==> config.mk <==
export PLATFORM = ihp-sg13g2
export DESIGN_NAME = vga_timing_decoder_flat
export DESIGN_NICKNAME = d
export VERILOG_FILES = /design/src/rtl/vga_timing_decoder_if.sv /design/src/rtl/vga_timing_decoder.sv /design/src/flat_wrapper.sv
export SDC_FILE = /design/constraint.sdc
export NUM_CORES = 1
export LEC_CHECK = 0
export BUFFER_PORTS_ARGS = -buffer_cell sg13g2_buf_1
export CORE_UTILIZATION = 55
export DETAILED_ROUTE_END_ITERATION = 10
export PLACE_DENSITY_LB_ADDON = 0.12
export SLEW_MARGIN = 20
export SYNTH_ARGS = -nofsm -noshare
export SYNTH_HDL_FRONTEND = slang
export SYNTH_SLANG_ARGS = --single-unit
==> constraint.sdc <==
create_clock -name clk -period 3.2 [get_ports clk]
set_input_delay 0.64 -clock clk [delete_from_list [all_inputs] [get_ports clk]]
set_output_delay 0.64 -clock clk [all_outputs]
set_load 0.02 [all_outputs]
==> src/rtl/vga_timing_decoder_if.sv <==
// Sync inputs and recovered-timing outputs of the VGA timing decoder.
// The master side is the sync source/consumer, the slave side is the decoder.
interface vga_timing_decoder_if;
   logic       hsync_n;
   logic       vsync_n;
   logic [9:0] pixel_x;
   logic [9:0] line_y;
   logic       pixel_tick;
   logic       video_active;
   logic       locked;
   logic       frame_start;
   logic       h_error;
   logic       v_error;

   modport master (
      output hsync_n, vsync_n,
      input  pixel_x, line_y, pixel_tick, video_active, locked, frame_start, h_error, v_error
   );

   modport slave (
      input  hsync_n, vsync_n,
      output pixel_x, line_y, pixel_tick, video_active, locked, frame_start, h_error, v_error
   );
endinterface

==> src/rtl/vga_timing_decoder.sv <==
// Recovers pixel/line position from incoming VGA sync pulses and tracks lock:
// SEARCH -> H_LOCK on any hsync edge, H_LOCK -> LOCKED on vsync after a full-length line.
module vga_timing_decoder #(
   parameter int SUB_PIXEL_WIDTH = 2,
   parameter int PIXELS          = 800,
   parameter int LINES           = 525,
   parameter int H_VISIBLE       = 640,
   parameter int V_VISIBLE       = 480,
   parameter int H_SYNC_START    = 656,
   parameter int V_SYNC_START    = 490
) (
   input logic                 clk,
   input logic                 reset,
   input logic                 enable,
   vga_timing_decoder_if.slave vid
);

   localparam int CNT_W = $clog2(PIXELS + H_SYNC_START + 1);

   localparam logic [SUB_PIXEL_WIDTH-1:0] SUB_LAST = '1;
   localparam logic [SUB_PIXEL_WIDTH-1:0] SUB_ONE  = SUB_PIXEL_WIDTH'(1);
   localparam logic [9:0] X_LAST = 10'(PIXELS - 1);
   localparam logic [9:0] Y_LAST = 10'(LINES - 1);
   localparam logic [9:0] X_SYNC = 10'(H_SYNC_START);
   localparam logic [9:0] Y_SYNC = 10'(V_SYNC_START);
   localparam logic [9:0] X_VIS  = 10'(H_VISIBLE);
   localparam logic [9:0] Y_VIS  = 10'(V_VISIBLE);
   localparam logic [CNT_W-1:0] WD_SAT  = CNT_W'(PIXELS + H_SYNC_START);
   localparam logic [CNT_W-1:0] WD_LAST = CNT_W'(PIXELS + H_SYNC_START - 1);
   localparam logic [CNT_W-1:0] SPACING = CNT_W'(PIXELS);

   typedef enum logic [1:0] {SEARCH, H_LOCK, LOCKED} state_t;

   state_t                     state_q, state_d;
   logic                       hs_q, hs_d, vs_q, vs_d;
   logic [SUB_PIXEL_WIDTH-1:0] sub_q, sub_d;
   logic [9:0]                 x_q, x_d, y_q, y_d;
   logic [CNT_W-1:0]           hcnt_q, hcnt_d;
   logic                       hspace_ok_q, hspace_ok_d;
   logic                       pixel_tick_q, pixel_tick_d;
   logic                       video_active_q, video_active_d;
   logic                       locked_q, locked_d;
   logic                       frame_start_q, frame_start_d;
   logic                       h_error_q, h_error_d;
   logic                       v_error_q, v_error_d;

   logic h_edge, v_edge, tick, wd_fire, h_fault, v_fault;

   assign h_edge  = hs_q & ~vid.hsync_n;
   assign v_edge  = vs_q & ~vid.vsync_n;
   assign tick    = (sub_q == SUB_LAST);
   assign wd_fire = tick && !h_edge && (hcnt_q == WD_LAST);
   assign h_fault = (state_q != SEARCH) && ((h_edge && (x_q != X_SYNC)) || wd_fire);
   assign v_fault = (state_q == LOCKED) && v_edge && (y_q != Y_SYNC);

   always_ff @(posedge clk) begin
      if (!reset || !enable) begin
         state_q <= SEARCH;
      end else begin
         state_q <= state_d;
      end
   end

   always_comb begin
      state_d = state_q;
      case (state_q)
         SEARCH:  if (h_edge) state_d = H_LOCK;
         H_LOCK: begin
            if (h_fault)                    state_d = SEARCH;
            else if (v_edge && hspace_ok_q) state_d = LOCKED;
         end
         LOCKED: begin
            if (h_fault)      state_d = SEARCH;
            else if (v_fault) state_d = H_LOCK;
         end
         default: state_d = SEARCH;
      endcase
   end

   // Sync edges re-anchor the free-running position; they win over the normal advance.
   always_comb begin
      hs_d  = vid.hsync_n;
      vs_d  = vid.vsync_n;
      sub_d = sub_q + SUB_ONE;
      x_d   = x_q;
      y_d   = y_q;
      if (tick) begin
         if (x_q == X_LAST) begin
            x_d = '0;
            y_d = (y_q == Y_LAST) ? '0 : y_q + 10'd1;
         end else begin
            x_d = x_q + 10'd1;
         end
      end
      if (h_edge) begin
         sub_d = SUB_ONE;
         x_d   = X_SYNC;
         y_d   = y_q;
      end
      if (v_edge) begin
         y_d = Y_SYNC;
      end

      hcnt_d = hcnt_q;
      if (h_edge) begin
         hcnt_d = '0;
      end else if (tick && (hcnt_q != WD_SAT)) begin
         hcnt_d = hcnt_q + CNT_W'(1);
      end

      // Only a spacing measured between two edges seen outside SEARCH qualifies for lock.
      hspace_ok_d = hspace_ok_q;
      if (state_d == SEARCH) begin
         hspace_ok_d = 1'b0;
      end else if (h_edge) begin
         hspace_ok_d = (state_q != SEARCH) && (hcnt_q == SPACING);
      end

      pixel_tick_d = (sub_d == SUB_LAST);
   end

   always_comb begin
      locked_d       = (state_d == LOCKED);
      video_active_d = locked_d && (x_d < X_VIS) && (y_d < Y_VIS);
      frame_start_d  = locked_d && (x_d == 10'd0) && (y_d == 10'd0) &&
                       ((x_q != 10'd0) || (y_q != 10'd0));
      h_error_d      = h_fault;
      v_error_d      = v_fault;
   end

   always_ff @(posedge clk) begin
      if (!reset || !enable) begin
         hs_q           <= 1'b1;
         vs_q           <= 1'b1;
         sub_q          <= '0;
         x_q            <= '0;
         y_q            <= '0;
         hcnt_q         <= '0;
         hspace_ok_q    <= 1'b0;
         pixel_tick_q   <= 1'b0;
         video_active_q <= 1'b0;
         locked_q       <= 1'b0;
         frame_start_q  <= 1'b0;
         h_error_q      <= 1'b0;
         v_error_q      <= 1'b0;
      end else begin
         hs_q           <= hs_d;
         vs_q           <= vs_d;
         sub_q          <= sub_d;
         x_q            <= x_d;
         y_q            <= y_d;
         hcnt_q         <= hcnt_d;
         hspace_ok_q    <= hspace_ok_d;
         pixel_tick_q   <= pixel_tick_d;
         video_active_q <= video_active_d;
         locked_q       <= locked_d;
         frame_start_q  <= frame_start_d;
         h_error_q      <= h_error_d;
         v_error_q      <= v_error_d;
      end
   end

   assign vid.pixel_x      = x_q;
   assign vid.line_y       = y_q;
   assign vid.pixel_tick   = pixel_tick_q;
   assign vid.video_active = video_active_q;
   assign vid.locked       = locked_q;
   assign vid.frame_start  = frame_start_q;
   assign vid.h_error      = h_error_q;
   assign vid.v_error      = v_error_q;

endmodule

==> src/flat_wrapper.sv <==
// flat-port wrapper written by rule: the top's interface ports become plain ports
module vga_timing_decoder_flat 
#(
   parameter int SUB_PIXEL_WIDTH = 2,
   parameter int PIXELS          = 800,
   parameter int LINES           = 525,
   parameter int H_VISIBLE       = 640,
   parameter int V_VISIBLE       = 480,
   parameter int H_SYNC_START    = 656,
   parameter int V_SYNC_START    = 490
)
  (clk, reset, enable, vid_hsync_n, vid_vsync_n, vid_pixel_x, vid_line_y, vid_pixel_tick, vid_video_active, vid_locked, vid_frame_start, vid_h_error, vid_v_error);
  vga_timing_decoder_if vid_i ();
  input logic clk;
  input logic reset;
  input logic enable;
  input wire logic [$bits(vid_i.hsync_n)-1:0] vid_hsync_n;
  input wire logic [$bits(vid_i.vsync_n)-1:0] vid_vsync_n;
  output wire logic [$bits(vid_i.pixel_x)-1:0] vid_pixel_x;
  output wire logic [$bits(vid_i.line_y)-1:0] vid_line_y;
  output wire logic [$bits(vid_i.pixel_tick)-1:0] vid_pixel_tick;
  output wire logic [$bits(vid_i.video_active)-1:0] vid_video_active;
  output wire logic [$bits(vid_i.locked)-1:0] vid_locked;
  output wire logic [$bits(vid_i.frame_start)-1:0] vid_frame_start;
  output wire logic [$bits(vid_i.h_error)-1:0] vid_h_error;
  output wire logic [$bits(vid_i.v_error)-1:0] vid_v_error;
  assign vid_i.hsync_n = vid_hsync_n;
  assign vid_i.vsync_n = vid_vsync_n;
  assign vid_pixel_x = vid_i.pixel_x;
  assign vid_line_y = vid_i.line_y;
  assign vid_pixel_tick = vid_i.pixel_tick;
  assign vid_video_active = vid_i.video_active;
  assign vid_locked = vid_i.locked;
  assign vid_frame_start = vid_i.frame_start;
  assign vid_h_error = vid_i.h_error;
  assign vid_v_error = vid_i.v_error;
  vga_timing_decoder #(.SUB_PIXEL_WIDTH(SUB_PIXEL_WIDTH), .PIXELS(PIXELS), .LINES(LINES), .H_VISIBLE(H_VISIBLE), .V_VISIBLE(V_VISIBLE), .H_SYNC_START(H_SYNC_START), .V_SYNC_START(V_SYNC_START)) u_core (.clk(clk), .reset(reset), .enable(enable), .vid(vid_i));
endmodule
==> reports/summary.txt, run 1 <==
========================================================================================
Max incr delay on CP                                                              190 ps
Port bufs                                                                             30
Worst-path cell with the longest stage delay                                       or4_1
Avg Inst Size Synth                                                            15.98 µm²
Crit-path leading delay family                                              simple AND/OR/NAND/NOR gates
Chip Height                                                                     127.0 µm
RSZ-0062 raised after global routing                                                  no
Final critical delay including setup and external delays                         1718 ps
CP Data Required Time                                                            3290 ps
GPL Wtd Cong                                                                      0.5084
Outcome                                                                     finished clean
Tap cell count                                                                         0
Number of placement rows                                                              23
Peak supply drop                                                                 1494 µV
Drc violations                                                                         0
WS Path Type                                                                      in2reg
CP most frequent cell                                                              buf_1
Clock tree from TritonCTS                                                          built
Number of max-fanout violations in the final report                                    0
Post-CTS resize count                                                                  0
Master cell of the clock root buffer                                               buf_4
Number of buffers inserted during clock tree synthesis                                 9
Maximum achievable frequency                                                  0.5820 GHz
Placed inst area                                                                5111 µm²
Multi-input logic area                                                          2341 µm²
Post-CTS Setup Bufs                                                                    0
Number of antenna violations at the first check in global routing                      0
Arrival time at the worst endpoint                                               1810 ps
Count of final hold-check violations                                                   0
H-tree level count                                                                     3
Count of nets left with antenna violations after detail routing                        0
Std-Cell Core Area                                                              7971 µm²
Clock latency of the later-clocked register in the worst-skew pair                230 ps
Worst hold slack                                                                346.4 ps
Max cap viols                                                                          0
Hpwl dp                                                                         6.443 mm
Cell breakdown of the critical path                                         buf_1, nand2b_1, buf_1, buf_1, a21oi_1, o21ai_1, a21o_1, or4_1, nor4_2
Post-route cell area                                                            5269 µm²
Area of the die                                                                16120 µm²
Wire length of the first global-routing pass                                    13.72 mm
Clock skew                                                                      6.167 ps
Sequential cell area                                                            2107 µm²
Category of the worst setup path capture point                                 flip-flop
Top library cells by usage in the layout, fill and taps aside               44 x buf_1, 43 x dfrbpq_1, 43 x tiehi
Worst max-slew margin expressed relative to the limit                             0.8642
Core Util, Final                                                                  0.6611
Setup Viol. Count Final                                                                0
Sinks on the clock net                                                                43
Commonest non-fill, non-tap cell in the layout                                     buf_1
Number of buffer and inverter stages on the critical path                              3
Yosys synthesis warning count                                                          1
Netlist cell types                                                                    34
Critical-path maximum fanout                                                           7
Average detailed-routed wire length per instance                                21.80 µm
Initial Utilization                                                               0.5834
Proportion of layout cells with a drive suffix above 1                           0.04233
Number of global-route vias before repair                                           2319
Count of filler cells inserted in the layout                                         425
Worst setup SP type                                                           input port
Summed instance area of the synthesized netlist                                 4650 µm²
Register bit count reported by yosys                                                  43
Aggregate negative setup slack                                                      0 ps
Diodes inserted                                                                        0
Overall overflow remaining after global route                                          0
Number of DRC markers after the initial detailed-route iteration                      97
Sequential share of the synthesized area                                          0.4530
Final cycle utilization of the critical path                                      0.5369
Minimum setup slack after placement                                              1263 ps
Mapped Cells                                                                         291
Worst-margin pin slew                                                           340.5 ps
Largest net degree at the start of global routing                                      9
Max Slew Vio Count                                                                     0
Vias post-DR                                                                        2236
Clock tree buffer depth                                                                2
Final nets                                                                           380
Total routed wirelength                                                         8.241 mm
PwrDens                                                                     193.2 nW/µm²
Top-level port count                                                                  31
Clock slew seen by the registers of the worst setup and hold paths                 40 ps
Leakage power                                                                  0.1822 µW
Setup slack after layout                                                         1482 ps
Layout area overhead                                                              13.30%
Total Routing Usage GR                                                           0.07573
Count of hold-fix buffers inserted at cts                                              0
Routed vias/inst                                                                   5.915
Path category of the worst min-delay check                                       reg2reg
Number of search-and-repair iterations in the first detailed-routing pass              4
Die width                                                                       127.0 µm
========================================================================================
## state kept, by name (all words and copies together) (netlist names)
signal                   flops
u_core.vid.h_error           1
u_core.vid.locked            1
u_core.state_q               1
u_core.hcnt_q               11
u_core.hs_q                  1
u_core.vid.frame_start       1
u_core.vs_q                  1
u_core.vid.line_y           10
u_core.vid.video_active      1
u_core.vid.pixel_tick        1
u_core.vid.v_error           1
u_core.vid.pixel_x          10
u_core.sub_q                 2
u_core.hspace_ok_q           1
## metal layers
metal | up-vias | wire, µm | track usage
Metal1 | 1187 | - | -
Metal2 | 992 | 4233 | 0.1888
Metal3 | 57 | 3759 | 0.1219
Metal4 | 0 | 248 | 0
Metal5 | - | 0 | 0
## synth_stat cells
cell type / n / share of area
nor2_2: 1 / 0.0023
nor2b_1: 4 / 0.0078
or2_1: 3 / 0.0059
a221oi_1: 4 / 0.012
nor3_1: 18 / 0.035
nand2_1: 26 / 0.041
nand4_1: 9 / 0.021
dfrbpq_1: 43 / 0.45
and4_1: 6 / 0.019
a22oi_1: 1 / 0.0023
nand3_1: 17 / 0.033
nor4_2: 3 / 0.014
buf_8: 4 / 0.020
and4_2: 1 / 0.0035
nor4_1: 9 / 0.021
nor2_1: 30 / 0.047
o21ai_1: 7 / 0.014
xor2_1: 13 / 0.041
a21oi_1: 20 / 0.039
buf_1: 7 / 0.011
buf_2: 2 / 0.0039
and2_1: 10 / 0.020
mux2_1: 2 / 0.0078
nand3b_1: 2 / 0.0055
and3_1: 4 / 0.011
xnor2_1: 12 / 0.037
or4_1: 4 / 0.012
tiehi: 1 / 0.0016
nor2b_2: 1 / 0.0027
nand2b_1: 12 / 0.023
nor3_2: 1 / 0.0035
a21o_1: 6 / 0.016
inv_1: 6 / 0.0070
or3_1: 2 / 0.0055
## cells by family (layout without fill, tap and decap cells)
family	Yosys count	after routing	share of synthesized area
AND/OR/NAND/NOR	163	163	0.3336
buffers and inverters	19	64	0.04214
flip-flops	43	43	0.4530
multiplexers	2	2	0.007803
other	1	43	0.001561
XOR/XNOR	25	25	0.07803
AO/OA/AOI/OAI	38	38	0.08388
## where the power goes
part	internal [µW]	switching [µW]
clock	108	121
combinational	17.3	34.0
sequential	731	6.64
## per-stage QoR
| stage | total power, µW | cells |
|---|---|---|
| 4_1_cts | 1026 | 378 |
| 6_report | 1018 | 378 |
| 2_1_floorplan | 784.4 | 333 |
| 5_1_grt | 1054 | 378 |
| 3_3_place_gp | 797.2 | 364 |
| 3_5_place_dp | 797.3 | 364 |
## area by class of cell
class / instances / area share
Timing Repair Buffer: 44 / 0.06061
Clock inverter: 5 / 0.005165
Multi-Input combinational cell: 228 / 0.4442
Inverter: 6 / 0.006198
Tie cell: 43 / 0.05923
Sequential cell: 43 / 0.3998
Clock buffer: 9 / 0.02479
## worst paths after layout
kind	start	end	slack, ps	cells past startpoint
worst max-delay path	vid_hsync_n	u_core.vid.frame_start$_SDFF_PP0_	1480	9
worst min register to register	u_core.hspace_ok_q$_SDFFE_PP0P_	u_core.hspace_ok_q$_SDFFE_PP0P_	350	2
worst min-delay path	u_core.hspace_ok_q$_SDFFE_PP0P_	u_core.hspace_ok_q$_SDFFE_PP0P_	350	2
worst max register to register	u_core.sub_q[0]$_SDFF_PP0_	u_core.vid.frame_start$_SDFF_PP0_	1530	7
## worst register-to-register path: cells and delay by family, from the launching register on
family                 cells  stage delay, ps
AND/OR/NAND/NOR            5             930
flip-flops                 1             270
buffers and inverters      1             190
AO/OA/AOI/OAI              1             150
No activity file was read; power rests on OpenSTA's default activity.
==> inputs of run 2 (changes only) <==
--- a/config.mk
+++ b/config.mk
@@ -6,7 +6,7 @@
 export NUM_CORES = 1
 export LEC_CHECK = 0
 export BUFFER_PORTS_ARGS = -buffer_cell sg13g2_buf_1
-export CORE_UTILIZATION = 55
+export CORE_UTILIZATION = 53
 export DETAILED_ROUTE_END_ITERATION = 10
 export PLACE_DENSITY_LB_ADDON = 0.12
 export SLEW_MARGIN = 20
==> constraint.sdc (replaced) <==
create_clock -name clk -period 1.54 [get_ports clk]
set_input_delay 0.308 -clock clk [delete_from_list [all_inputs] [get_ports clk]]
set_output_delay 0.308 -clock clk [all_outputs]
set_load 0.02 [all_outputs]
==> reports/summary.txt, run 2 (synthesis results as in run 1) <==
========================================================================================
Outcome                                                                     finished clean
Area of the die                                                                16560 µm²   +2.7%
Count of placed standard cells in the final layout, fillers left out                 397   +5.0%
Clock skew                                                                      6.933 ps   +0.7657 ps
Crit-path leading delay family                                              simple AND/OR/NAND/NOR gates
Count of nets left with antenna violations after detail routing                        0   unchanged
Post-route cell area                                                            5431 µm²   +3.1%
Number of search-and-repair iterations in the first detailed-routing pass              4   unchanged
Max cap viols                                                                          0   unchanged
Worst hold slack                                                                257.0 ps   -89.39 ps
Count of final hold-check violations                                                   0   unchanged
WP depth                                                                               6   -3
Routed vias/inst                                                                   5.861   -0.91%
Total power                                                                      2137 µW   +110%
R2R cell count                                                                         6   -1
Tap cell count                                                                         0   unchanged
Maximum achievable frequency                                                  0.6823 GHz
Max Slew Vio Count                                                                     0   unchanged
Number of stages on the worst hold path                                                2   unchanged
Number of buffer and inverter stages on the critical path                              0   -3
Die width                                                                       128.7 µm   +1.4%
Aggregate negative setup slack                                                      0 ps   unchanged
WS Path Type                                                                     reg2reg
Category of the worst setup path capture point                                 flip-flop
Port bufs                                                                             30   unchanged
Register-to-register setup slack                                                   70 ps   -1460 ps
PwrDens                                                                     393.6 nW/µm²   +100%
Setup Viol. Count Final                                                                0   unchanged
Reg with most FFs                                                           u_core.hcnt_q
Total routed wirelength                                                         8.626 mm   +4.7%
Master cell of the clock root buffer                                               buf_4
Proportion of layout cells with a drive suffix above 1                           0.05542   +0.01309
Layout area overhead                                                              16.78%
Initial Utilization                                                               0.5505   -0.03296
Sinks on the clock net                                                                43   unchanged
Arrival time at the worst endpoint                                               1560 ps   -250 ps
Commonest non-fill, non-tap cell in the layout                                     buf_1
Max incr delay on CP                                                              270 ps   +80 ps
Cell breakdown of the critical path                                         or4_1, nor4_2, nand2b_1, a221oi_1, or4_1, nor4_2
Count of filler cells inserted in the layout                                         457   +7.5%
Vias post-DR                                                                        2327   +4.1%
Worst setup SP type                                                            flip-flop
Placed inst area                                                                5256 µm²   +2.8%
Final critical delay including setup and external delays                         1466 ps
Final cycle utilization of the critical path                                      0.9517
Clock slew seen by the registers of the worst setup and hold paths                 40 ps   about the same
Largest net degree at the start of global routing                                      9   unchanged
Critical-path maximum fanout                                                           4   -3
Chip Height                                                                     128.7 µm   +1.4%
Overall overflow remaining after global route                                          0   unchanged
Std-Cell Core Area                                                              8448 µm²   +6.0%
Number of placement rows                                                              24   +4.3%
Worst max-slew margin expressed relative to the limit                             0.8753   +0.01109
Hpwl dp                                                                         6.686 mm   +3.8%
Number of max-fanout violations in the final report                                    0   unchanged
CP Data Required Time                                                            1640 ps   -1650 ps
Worst-margin pin slew                                                           312.7 ps   -27.80 ps
Final nets                                                                           399   +5.0%
Leakage power                                                                  0.2042 µW   +12%
Clock latency of the later-clocked register in the worst-skew pair                240 ps   about the same
Number of DRC markers after the initial detailed-route iteration                     139   +43%
Number of antenna violations at the first check in global routing                      0   unchanged
Number of buffers inserted during clock tree synthesis                                 9   unchanged
Path category of the worst min-delay check                                        in2reg
Total Routing Usage GR                                                           0.07534   -0.0003927
Post-placement cell count                                                            381   +4.7%
Drc violations                                                                         0   unchanged
Clock tree from TritonCTS                                                          built
Diodes inserted                                                                        0   unchanged
Top library cells by usage in the layout, fill and taps aside               58 x buf_1, 43 x dfrbpq_1, 43 x tiehi
Top-level port count                                                                  31   unchanged
Wire length of the first global-routing pass                                    13.80 mm   +0.58%
Average detailed-routed wire length per instance                                21.73 µm   -0.34%
Flip-flop count of the largest register after layout                                  11   unchanged
RSZ-0062 raised after global routing                                                  no
Clock tree buffer depth                                                                2   unchanged
H-tree level count                                                                     3   unchanged
Peak supply drop                                                                 2564 µV   +72%
GPL Wtd Cong                                                                      0.5062   -0.43%
Worst-path cell with the longest stage delay                                       or4_1
Number of global-route vias before repair                                           2274   -1.9%
========================================================================================
run 2: changes by cell type in the layout (fill, tap and decap cells not counted), sizes merged:
cell,delta
buf,+19
run 2: worst paths after layout:
path / start / to
min: vid_vsync_n / u_core.vs_q$_SDFF_PP1_
max: u_core.vid.line_y[5]$_SDFF_PP0_ / u_core.vid.frame_start$_SDFF_PP0_
max reg2reg: u_core.vid.line_y[5]$_SDFF_PP0_ / u_core.vid.frame_start$_SDFF_PP0_
min reg2reg: u_core.hspace_ok_q$_SDFFE_PP0P_ / u_core.hspace_ok_q$_SDFFE_PP0P_
run 2: worst register-to-register path: cells and delay by family, from the launching register on:
family | cells | stage delay [ps]
AO/OA/AOI/OAI | 1 | 110
flip-flops | 1 | 190
AND/OR/NAND/NOR | 5 | 1020
run 2: repair_timing:
item / CTS / global route
hold buffers: 0 / 0
setup endpoints to repair: 0 / 4
gates resized for setup: 0 / 1
setup buffers: 0 / 2
run 2: per-layer routing:
layer / track usage / vias up / wire length, µm
Metal3: 0.1107 / 64 / 3656
Metal5: 0 / - / 0
Metal4: 0 / 0 / 333
Metal2: 0.2017 / 1042 / 4636
Metal1: - / 1221 / -
run 2: cell type report:
| cell class | count | area, µm² | area share |
|---|---|---|---|
| Clock buffer | 9 | 130.6 | 0.02406 |
| Inverter | 6 | 32.66 | 0.006014 |
| Sequential cell | 43 | 2107 | 0.3879 |
| Multi-Input combinational cell | 228 | 2341 | 0.4310 |
| Tie cell | 43 | 312.1 | 0.05747 |
| Clock inverter | 5 | 27.22 | 0.005012 |
| Timing Repair Buffer | 63 | 480.8 | 0.08854 |
run 2: metrics by stage:
step	setup slack [ps]	util
6_report	74.43	0.6428
3_5_place_dp	61.85	0.6222
4_1_cts	60.65	0.6409
5_1_grt	3.367	0.6428
2_1_floorplan	113.0	-
3_3_place_gp	96.76	0.6222
run 2: report_power, final:
| group | total, µW | internal (µW) | switching [µW] |
|---|---|---|---|
| Clock | 489 | 225 | 264 |
| Combinational | 121 | 40.7 | 80.1 |
| Sequential | 1530 | 1520 | 8.23 |
